## config.mk

```make
export PLATFORM = ihp-sg13g2
export DESIGN_NAME = pack_pk_stream
export DESIGN_NICKNAME = d
export VERILOG_FILES = /design/src/rtl/dilithium_pkg.sv /design/src/rtl/bit_accum_10to8.sv /design/src/rtl/pack_pk_stream.sv
export SDC_FILE = /design/constraint.sdc
export NUM_CORES = 1
export LEC_CHECK = 0
export BUFFER_PORTS_ARGS = -buffer_cell sg13g2_buf_2
export CAP_MARGIN = 20
export CORE_ASPECT_RATIO = 0.7
export CORE_MARGIN = 17
export CORE_UTILIZATION = 48
export DETAILED_ROUTE_END_ITERATION = 7
export PLACE_DENSITY_LB_ADDON = 0.3
export SLEW_MARGIN = 15
export SYNTH_ARGS = -nofsm -noshare
export SYNTH_HDL_FRONTEND = slang
export SYNTH_SLANG_ARGS = --single-unit
```

## constraint.sdc

```tcl
create_clock -name clk -period 8.15 [get_ports clk]
set_clock_uncertainty 0.05 [all_clocks]
set_input_delay 0.4075 -clock clk [delete_from_list [all_inputs] [get_ports clk]]
set_output_delay 0.4075 -clock clk [all_outputs]
set_load 0.03 [all_outputs]
```

## src/rtl/dilithium_pkg.sv

```systemverilog
// Shared Dilithium sizing constants, packer state encoding and the pk length helper.
package dilithium_pkg;

    localparam int N                  = 256;
    localparam int SEEDBYTES          = 32;
    localparam int POLYT1_PACKEDBYTES = 320;

    typedef enum logic [1:0] {
        PK_IDLE = 2'd0,
        PK_RHO  = 2'd1,
        PK_T1   = 2'd2
    } pk_state_e;

    function automatic int pk_bytes(input int k);
        return SEEDBYTES + POLYT1_PACKEDBYTES * k;
    endfunction

endpackage

```

## src/rtl/bit_accum_10to8.sv

```systemverilog
// Little-endian bit accumulator: takes 10-bit coefficients in, hands 8-bit bytes out.
// The next-state values are exported so the parent can register its outputs from them.
module bit_accum_10to8 (
    input  logic        clk,
    input  logic        rst,
    input  logic        clr,
    input  logic        accept,
    input  logic        emit,
    input  logic [9:0]  coef,
    output logic [16:0] acc_nxt,
    output logic [4:0]  nb_nxt
);

    logic [16:0] acc;
    logic [4:0]  nb;

    // accept and emit are never both asserted by the parent; accept wins if they were
    always_comb begin
        acc_nxt = acc;
        nb_nxt  = nb;
        if (clr) begin
            acc_nxt = '0;
            nb_nxt  = '0;
        end else if (accept) begin
            acc_nxt = acc | ({7'd0, coef} << nb);
            nb_nxt  = nb + 5'd10;
        end else if (emit) begin
            acc_nxt = acc >> 8;
            nb_nxt  = nb - 5'd8;
        end
    end

    always_ff @(posedge clk or posedge rst) begin
        if (rst) begin
            acc <= '0;
            nb  <= '0;
        end else begin
            acc <= acc_nxt;
            nb  <= nb_nxt;
        end
    end

endmodule

```

## src/rtl/pack_pk_stream.sv

```systemverilog
// Streams pk = rho || polyt1_pack(t1[0..K-1]) one byte per handshake from one coefficient per handshake.
// Every output is a flop loaded from the next-state values, so no input reaches an output combinationally.
module pack_pk_stream
    import dilithium_pkg::*;
#(
    parameter int K = 6
) (
    input  logic         clk,
    input  logic         rst,
    input  logic         start,
    input  logic [255:0] rho_in,
    input  logic         coef_valid,
    output logic         coef_ready,
    input  logic [31:0]  coef_in,
    output logic         out_valid,
    input  logic         out_ready,
    output logic [7:0]   out_byte,
    output logic         out_last,
    output logic         busy,
    output logic         done,
    output logic         coef_err
);

    localparam int PK_BYTES = pk_bytes(K);
    localparam int N_COEF   = N * K;
    localparam int BC_W     = $clog2(PK_BYTES);
    localparam int CC_W     = $clog2(N_COEF + 1);

    localparam logic [BC_W-1:0] LAST_RHO   = BC_W'(SEEDBYTES - 1);
    localparam logic [BC_W-1:0] LAST_BYTE  = BC_W'(PK_BYTES - 1);
    localparam logic [CC_W-1:0] COEF_TOTAL = CC_W'(N_COEF);

    if (!(K == 4 || K == 6 || K == 8)) begin : g_bad_k
        $error("pack_pk_stream: K must be 4, 6 or 8");
    end

    pk_state_e         state, state_n;
    logic [BC_W-1:0]   byte_cnt, byte_cnt_n;
    logic [CC_W-1:0]   coef_cnt, coef_cnt_n;
    logic [255:0]      rho_q, rho_n;
    logic              err_n, done_n, busy_n;
    logic              out_valid_n, out_last_n, coef_ready_n;
    logic [7:0]        out_byte_n;
    logic              acc_clr, acc_accept, acc_emit;
    logic [16:0]       acc_nxt;
    logic [4:0]        nb_nxt;
    logic              out_hs, coef_hs;

    assign out_hs  = out_valid & out_ready;
    assign coef_hs = coef_valid & coef_ready;

    bit_accum_10to8 u_accum (
        .clk     (clk),
        .rst     (rst),
        .clr     (acc_clr),
        .accept  (acc_accept),
        .emit    (acc_emit),
        .coef    (coef_in[9:0]),
        .acc_nxt (acc_nxt),
        .nb_nxt  (nb_nxt)
    );

    always_comb begin
        state_n    = state;
        byte_cnt_n = byte_cnt;
        coef_cnt_n = coef_cnt;
        rho_n      = rho_q;
        err_n      = coef_err;
        done_n     = 1'b0;
        acc_clr    = 1'b0;
        acc_accept = 1'b0;
        acc_emit   = 1'b0;

        unique case (state)
            PK_IDLE: begin
                if (start) begin
                    state_n    = PK_RHO;
                    byte_cnt_n = '0;
                    coef_cnt_n = '0;
                    rho_n      = rho_in;
                    err_n      = 1'b0;
                    acc_clr    = 1'b1;
                end
            end
            PK_RHO: begin
                if (out_hs) begin
                    byte_cnt_n = byte_cnt + 1'b1;
                    if (byte_cnt == LAST_RHO) state_n = PK_T1;
                end
            end
            PK_T1: begin
                // ready needs nb < 8 and valid needs nb >= 8, so at most one of these fires
                if (coef_hs) begin
                    acc_accept = 1'b1;
                    coef_cnt_n = coef_cnt + 1'b1;
                    if (|coef_in[31:10]) err_n = 1'b1;
                end
                if (out_hs) begin
                    acc_emit   = 1'b1;
                    byte_cnt_n = byte_cnt + 1'b1;
                    if (byte_cnt == LAST_BYTE) begin
                        state_n = PK_IDLE;
                        done_n  = 1'b1;
                    end
                end
            end
            default: state_n = PK_IDLE;
        endcase

        busy_n       = (state_n != PK_IDLE);
        out_valid_n  = (state_n == PK_RHO) || ((state_n == PK_T1) && (nb_nxt >= 5'd8));
        coef_ready_n = (state_n == PK_T1) && (nb_nxt < 5'd8) && (coef_cnt_n < COEF_TOTAL);
        out_last_n   = (state_n == PK_T1) && (nb_nxt >= 5'd8) && (byte_cnt_n == LAST_BYTE);
        out_byte_n   = 8'd0;
        if (state_n == PK_RHO)
            out_byte_n = rho_n[{byte_cnt_n[4:0], 3'b000} +: 8];
        else if (out_valid_n)
            out_byte_n = acc_nxt[7:0];
    end

    always_ff @(posedge clk or posedge rst) begin
        if (rst) begin
            state      <= PK_IDLE;
            byte_cnt   <= '0;
            coef_cnt   <= '0;
            rho_q      <= '0;
            coef_err   <= 1'b0;
            done       <= 1'b0;
            busy       <= 1'b0;
            out_valid  <= 1'b0;
            out_last   <= 1'b0;
            out_byte   <= 8'd0;
            coef_ready <= 1'b0;
        end else begin
            state      <= state_n;
            byte_cnt   <= byte_cnt_n;
            coef_cnt   <= coef_cnt_n;
            rho_q      <= rho_n;
            coef_err   <= err_n;
            done       <= done_n;
            busy       <= busy_n;
            out_valid  <= out_valid_n;
            out_last   <= out_last_n;
            out_byte   <= out_byte_n;
            coef_ready <= coef_ready_n;
        end
    end

endmodule

```

==> metrics, run 1 <==
critical path class=reg -> reg; Sw Share=22.4%; max-cap viol count=0; Overall Global Routing Usage=9.92%; IO Count=307; crit-path max FO=8; Clock Latency Late Sink=0.27 ns; Hold Crit Depth=1; post-synthesis mux area share=29.3%; Die Y=237 um; row count=53; depth of the CTS H-tree=3; Post-Syn Area=0.0283 sq mm; antenna violations before repair=0; WL Metal2=30500 um; post-synthesis simple-gate area fraction=6.45%; hold_buf cts=0; Pwr Density=193 mW/mm^2; Worst-path clk slew=0.03 ns; Yosys cell types=37; DR vias=10200; max-fanout violation count=0; placed cells=1494; Initial Util=48.8%; vias in the first global route=11500; compound-gate portion of the synthesized area=3.68%; Buffers on Ports=306; Total Power=6.35 mW; fill count=2869; CTS Buffer Depth=3; status=finished clean; drt total wl=59500 um; Layout Cells excl Fill=1544; flops & latches, synth=316; P_int=4.93 mW; Hold/Removal Path Class=reg -> reg; first-pass GRT wire length=87400 um; part of the power in registers=48.0%; Final GP Congestion=0.580; main combinational cell family by area after synthesis=multiplexers; DRC viols=0; xor and xnor fraction of the mapped netlist area=0.359%; commonest cells after routing, fill and taps aside=343 x mux2_1, 316 x dfrbpq_1, 306 x buf_2, 150 x buf_1, 54 x mux4_1; Area growth syn-to-layout=16.5%; RSZ-0062 raised after global routing=no; switching pwr=1.42 mW; CTS root buffer=buf_16; CTS Buf Count=49; Metal4 WL post-DR=512 um; final-stage net count=1838; Ys Warns=1; Fin. Hold Viols=0; Reg2Reg Depth=14; mean post-synth cell area=25.2 sq um; Congestion Overflow GR=0; post-synthesis sequential area ratio=54.7%; Tap Cells=0; # diodes=0; share of layout cells above drive strength 1=24.1%; CTS tree=built; Core Footprint=0.0580 sq mm; post-route ant nets=0; Max Slew Vio Count=0; most common cell after layout, fill and taps aside=mux2_1; combinational power share=31.0%; DRT Pass-1 Iters=4; vias per cell=6.60; Syn Nets=1417; Leakage=1820 nW; die area=0.0768 sq mm; Tmin final=3.15 ns; DR iter-0 viols=462; clock sink count=316; top achievable clock speed=318 MHz; Mapped Cells=1124; Setup Buffers After CTS=0; largest net degree at the start of global routing=9; Clock Power Share=21.0%; crit start category=flip-flop; Die Wd=324 um; Critical Path AT=3.25 ns; Worst setup EP type=flip-flop; slew margin rel.=76.5%; Worst-Margin Slew=0.589 ns; Final setup viols=0; Peak supply drop=2320 uV; Post-CTS Resized=0; Tcrit/Tclk final=38.6%; Setup TNS Final=0 ns; WP data required=8.25 ns; HPWL reported at the end of detailed placement=47500 um; drt wl/cell=38.5 um; routed wl Metal3=28400 um
[cell type report]
type	count	area, sq um	area share (%)
clock buffer	49	2220	6.75
sequential	316	15500	47.0
timing repair buffer	456	3860	11.7
inverter	19	120	0.363
clock inverter	1	10.9	0.0330
multi-input combinational	703	11200	34.1
[per-layer routing]
layer   part of all wire, %  vias to the layer above  track usage (%)
Metal3                   48                      106             17.2
Metal4                 0.86                        4                0
Metal2                   51                     4819             23.2
Metal1                    -                     5260                -
Metal5                0.027                        -                0
[cells in the mapped netlist]
master	count	area (sq um)
nand4_1	5	54.4
inv_8	1	18.1
nor2b_2	2	25.4
buf_2	11	99.8
or3_1	1	12.7
or4_1	2	29.0
o21ai_1	40	363
nor2_1	40	290
buf_4	27	392
a21o_1	2	25.4
dfrbpq_1	316	15500
nor3_2	2	32.7
a21oi_2	1	14.5
buf_1	17	123
nor2b_1	7	63.5
and2_1	20	181
nand2b_1	8	72.6
xor2_1	5	72.6
nor2_2	5	54.4
nand2_1	46	334
mux4_1	54	2060
nand3b_1	7	88.9
buf_16	4	181
a221oi_1	20	290
a21oi_1	18	163
xnor2_1	2	29.0
buf_8	27	637
mux2_1	343	6220
and4_1	5	72.6
inv_2	2	14.5
nor3_1	14	127
or2_1	6	54.4
inv_1	16	87.1
a22oi_1	17	184
nor4_1	7	76.2
nor4_2	3	65.3
nand3_1	21	191
[critical path: stages (launching register included)]
cell and delay (ns):
dfrbpq_1 0.22, buf_1 0.16, buf_1 0.19, or2_1 0.12, o21ai_1 0.09, nor4_2 0.43
buf_1 0.32, buf_1 0.23, buf_1 0.23, buf_1 0.29, mux2_1 0.22, mux2_1 0.12
a221oi_1 0.16, a21oi_1 0.11, nand2b_1 0.09
[per-stage QoR]
| step | utilization [%] | setup WS [ns] | hold WS (ns) | cell area, sq um |
|---|---|---|---|---|
| 2_1_floorplan | - | 2.16 | 0.212 | 28300 |
| 3_3_place_gp | 53.0 | 5.00 | 0.222 | 30700 |
| 3_5_place_dp | 53.0 | 4.95 | 0.223 | 30700 |
| 4_1_cts | 56.8 | 5.03 | 0.234 | 32900 |
| 5_1_grt | 56.8 | 4.82 | 0.241 | 32900 |
| 6_report | 56.8 | 5.00 | 0.229 | 32900 |
[worst paths after layout]
check | slack (ns) | endpoint | from
worst max-delay path | 5.00 | out_byte[7] | state[0]
worst min-delay path | 0.23 | u_accum.nb[0] | u_accum.nb[0]
worst max register to register | 5.00 | out_byte[7] | state[0]
worst min register to register | 0.23 | u_accum.nb[0] | u_accum.nb[0]
max in group asynchronous | 6.34 | rho_q[166] | rst
min in group asynchronous | 0.54 | rho_q[189] | rst
[power by group through the flow]
stage / clock network [mW] / logic, mW / registers, mW
6_report: 1.33 / 1.97 / 3.05
5_1_grt: 1.40 / 2.13 / 3.08
4_1_cts: 1.34 / 1.99 / 3.05
3_5_place_dp: 0 / 1.97 / 3.07
3_3_place_gp: 0 / 1.96 / 3.06
2_1_floorplan: 0 / 1.65 / 3.09
[flip-flops by register name (all words and copies together), names as in the netlist]
| signal | count |
|---|---|
| done | 1 |
| u_accum.acc | 17 |
| state | 2 |
| busy | 1 |
| out_last | 1 |
| rho_q | 256 |
| u_accum.nb | 5 |
| coef_ready | 1 |
| coef_cnt | 11 |
| out_byte | 8 |
| coef_err | 1 |
| byte_cnt | 11 |
| out_valid | 1 |
[cells by family after synthesis]
logic type	count (synthesis)
buffers and inverters	105
DFF	316
AOI/OAI and AO/OA	98
muxes	397
and+or+nand+nor	201
xor gates and xnor gates	7
(Power assumes the default switching activity.)
==> run 2: changes to the inputs <==
==> constraint.sdc (replaced) <==
create_clock -name clk -period 2.89 [get_ports clk]
set_clock_uncertainty 0.05 [all_clocks]
set_input_delay 0.1445 -clock clk [delete_from_list [all_inputs] [get_ports clk]]
set_output_delay 0.1445 -clock clk [all_outputs]
set_load 0.03 [all_outputs]
==> metrics, run 2 (same netlist as run 1, synthesis figures left out) <==
max-cap viol count=0 (unchanged); top flop regs=rho_q x256, u_accum.acc x17; depth of the CTS H-tree=3 (unchanged); Overall Global Routing Usage=10.2% (+0.30 points); critical path class=reg -> reg; most common cell after layout, fill and taps aside=mux2_1; Final GP Congestion=0.577 (-0.59%); crit start category=flip-flop; area occupied by multi-input gates=0.0112 sq mm (unchanged); Critical Path AT=2.51 ns (-0.74 ns); HP Start=rho_in[37]; RSZ-0062 raised after global routing=no; Die Y=237 um (unchanged); status=finished clean; drt total wl=61000 um (+2.5%); HPWL reported at the end of detailed placement=48400 um (+1.9%); post-route ant nets=0 (unchanged); # diodes=0 (unchanged); number of flip-flops in the largest register=256 (unchanged); Fin. Hold Viols=0 (unchanged); combinational power share=31.4% (+0.4 points); Sw Share=22.4% (about the same); IO Count=307 (unchanged); drt wl/cell=38.5 um (about the same); Buffers on Ports=306 (unchanged); vias in the first global route=11800 (+2.6%); Worst-path clk slew=0.03 ns (about the same); family with the most delay on the worst path=multiplexers; Die Wd=324 um (unchanged); CP startpoint=state[0]; die area=0.0768 sq mm (unchanged); Core Footprint=0.0580 sq mm (unchanged); register with the highest flop count=rho_q; Peak supply drop=10000 uV (+330%); FF-to-FF Start=state[0]; first-pass GRT wire length=90000 um (+2.9%); vias per cell=6.58 (-0.30%); Sequential Area=0.0155 sq mm (unchanged); Area growth syn-to-layout=18.6%; DRT Pass-1 Iters=5 (+1); Clock Latency Late Sink=0.27 ns (about the same); row count=53 (unchanged); CTS Buf Count=49 (unchanged); WP data required=2.99 ns (-5.26 ns); CTS root buffer=buf_16; Congestion Overflow GR=0 (unchanged); cells along the critical path=buf_1 > nor2_2 > a221oi_1 > or2_1 > buf_1 > mux4_1 > mux4_1 > a22oi_1 > nand2_1; CTS tree=built; part of the power in registers=47.8% (-0.2 points); switching pwr=4.04 mW (+180%); top achievable clock speed=415 MHz (+31%); DR iter-0 viols=469 (+1.5%); P_int=14.0 mW (+180%); antenna violations before repair=0 (unchanged); share of layout cells above drive strength 1=24.6% (+0.53 points); Setup TNS Final=0 ns (unchanged); Final Instance Area=0.0335 sq mm (+1.8%); Clock Power Share=20.8% (-0.2 points); Leakage=1800 nW (-1.2%); Min Hold Slack=0.0399 ns (-0.189 ns); CTS Buffer Depth=3 (unchanged); Post-CTS Resized=0 (unchanged); crit-path max FO=8 (unchanged); commonest cells after routing, fill and taps aside=343 x mux2_1, 316 x dfrbpq_1, 316 x buf_2, 152 x buf_1, 54 x mux4_1; CP max stage delay=0.37 ns (-0.06 ns); Crit-path slowest cell=or2_1; largest net degree at the start of global routing=9 (unchanged); Max Slew Vio Count=0 (unchanged); Pwr Density=538 mW/mm^2 (+180%); Worst-Margin Slew=0.523 ns (-0.0664 ns); clock sink count=316 (unchanged); placed cell areas=0.0310 sq mm (+0.84%); Tmin final=2.41 ns (-0.738 ns); max-fanout violation count=0 (unchanged); Hold/Removal Path Class=in -> reg; fill count=2827 (-1.5%); worst path bufs/invs=2 (-4); Worst setup EP type=flip-flop; Tap Cells=0 (unchanged); DRC viols=0 (unchanged); Final setup viols=0 (unchanged); DR vias=10400 (+2.3%); Initial Util=48.8% (unchanged); final-stage net count=1878 (+2.2%); Tcrit/Tclk final=83.4% (+45 points); slew margin rel.=79.1% (+2.6 points)
[run 2: changes by cell type in the layout (fill, tap and decap cells not counted), sizes merged]
cell / change
buf: +19
dlygate4sd3: +21
[run 2: through the flow]
step                cells  worst slack, ns  util (%)  power, mW
finish               1584            0.481      57.9       18.0
global route         1584            0.278      57.9       18.7
CTS                  1583            0.438      57.8       18.1
global placement     1513            0.524      53.4       14.2
detailed placement   1513            0.485      53.4       14.3
floorplan            1124             1.11         -       13.3
[run 2: layer usage]
metal / up-vias / routed length (um) / GRT usage [%]
Metal3: 107 / 29500 / 17.9
Metal4: 0 / 641 / 0.00570
Metal5: - / 0 / 0
Metal1: 5349 / - / -
Metal2: 4966 / 30900 / 23.5
[run 2: final timing paths]
check,to,slack [ns],depth (start not counted)
worst max-delay path,out_byte[2],0.48,9
worst min-delay path,rho_q[37],0.04,2
worst max register to register,out_byte[2],0.48,9
worst min register to register,u_accum.nb[0],0.23,1
max in group asynchronous,rho_q[179],1.72,6
min in group asynchronous,u_accum.acc[7],0.08,2
[run 2: repair_timing]
action | in CTS | in global routing
hold endpoints to repair | 20 | 1
hold buffers | 20 | 1
endpoints found under the setup margin | 0 | 0
setup buffers | 0 | 0
[run 2: cell type report]
class / instances / share of cell area [%]
clock buffer: 49 / 6.63
clock inverter: 1 / 0.0324
inverter: 19 / 0.373
multi-input combinational: 703 / 33.5
sequential: 316 / 46.1
timing repair buffer: 496 / 13.3
[run 2: power by group through the flow]
stage	Combinational, mW	Clock [mW]	Sequential (mW)
after floorplan	4.66	0	8.60
after global placement	5.59	0	8.63
after detailed placement	5.62	0	8.66
after CTS	5.71	3.77	8.62
after global routing	6.10	3.92	8.71
final	5.66	3.76	8.62
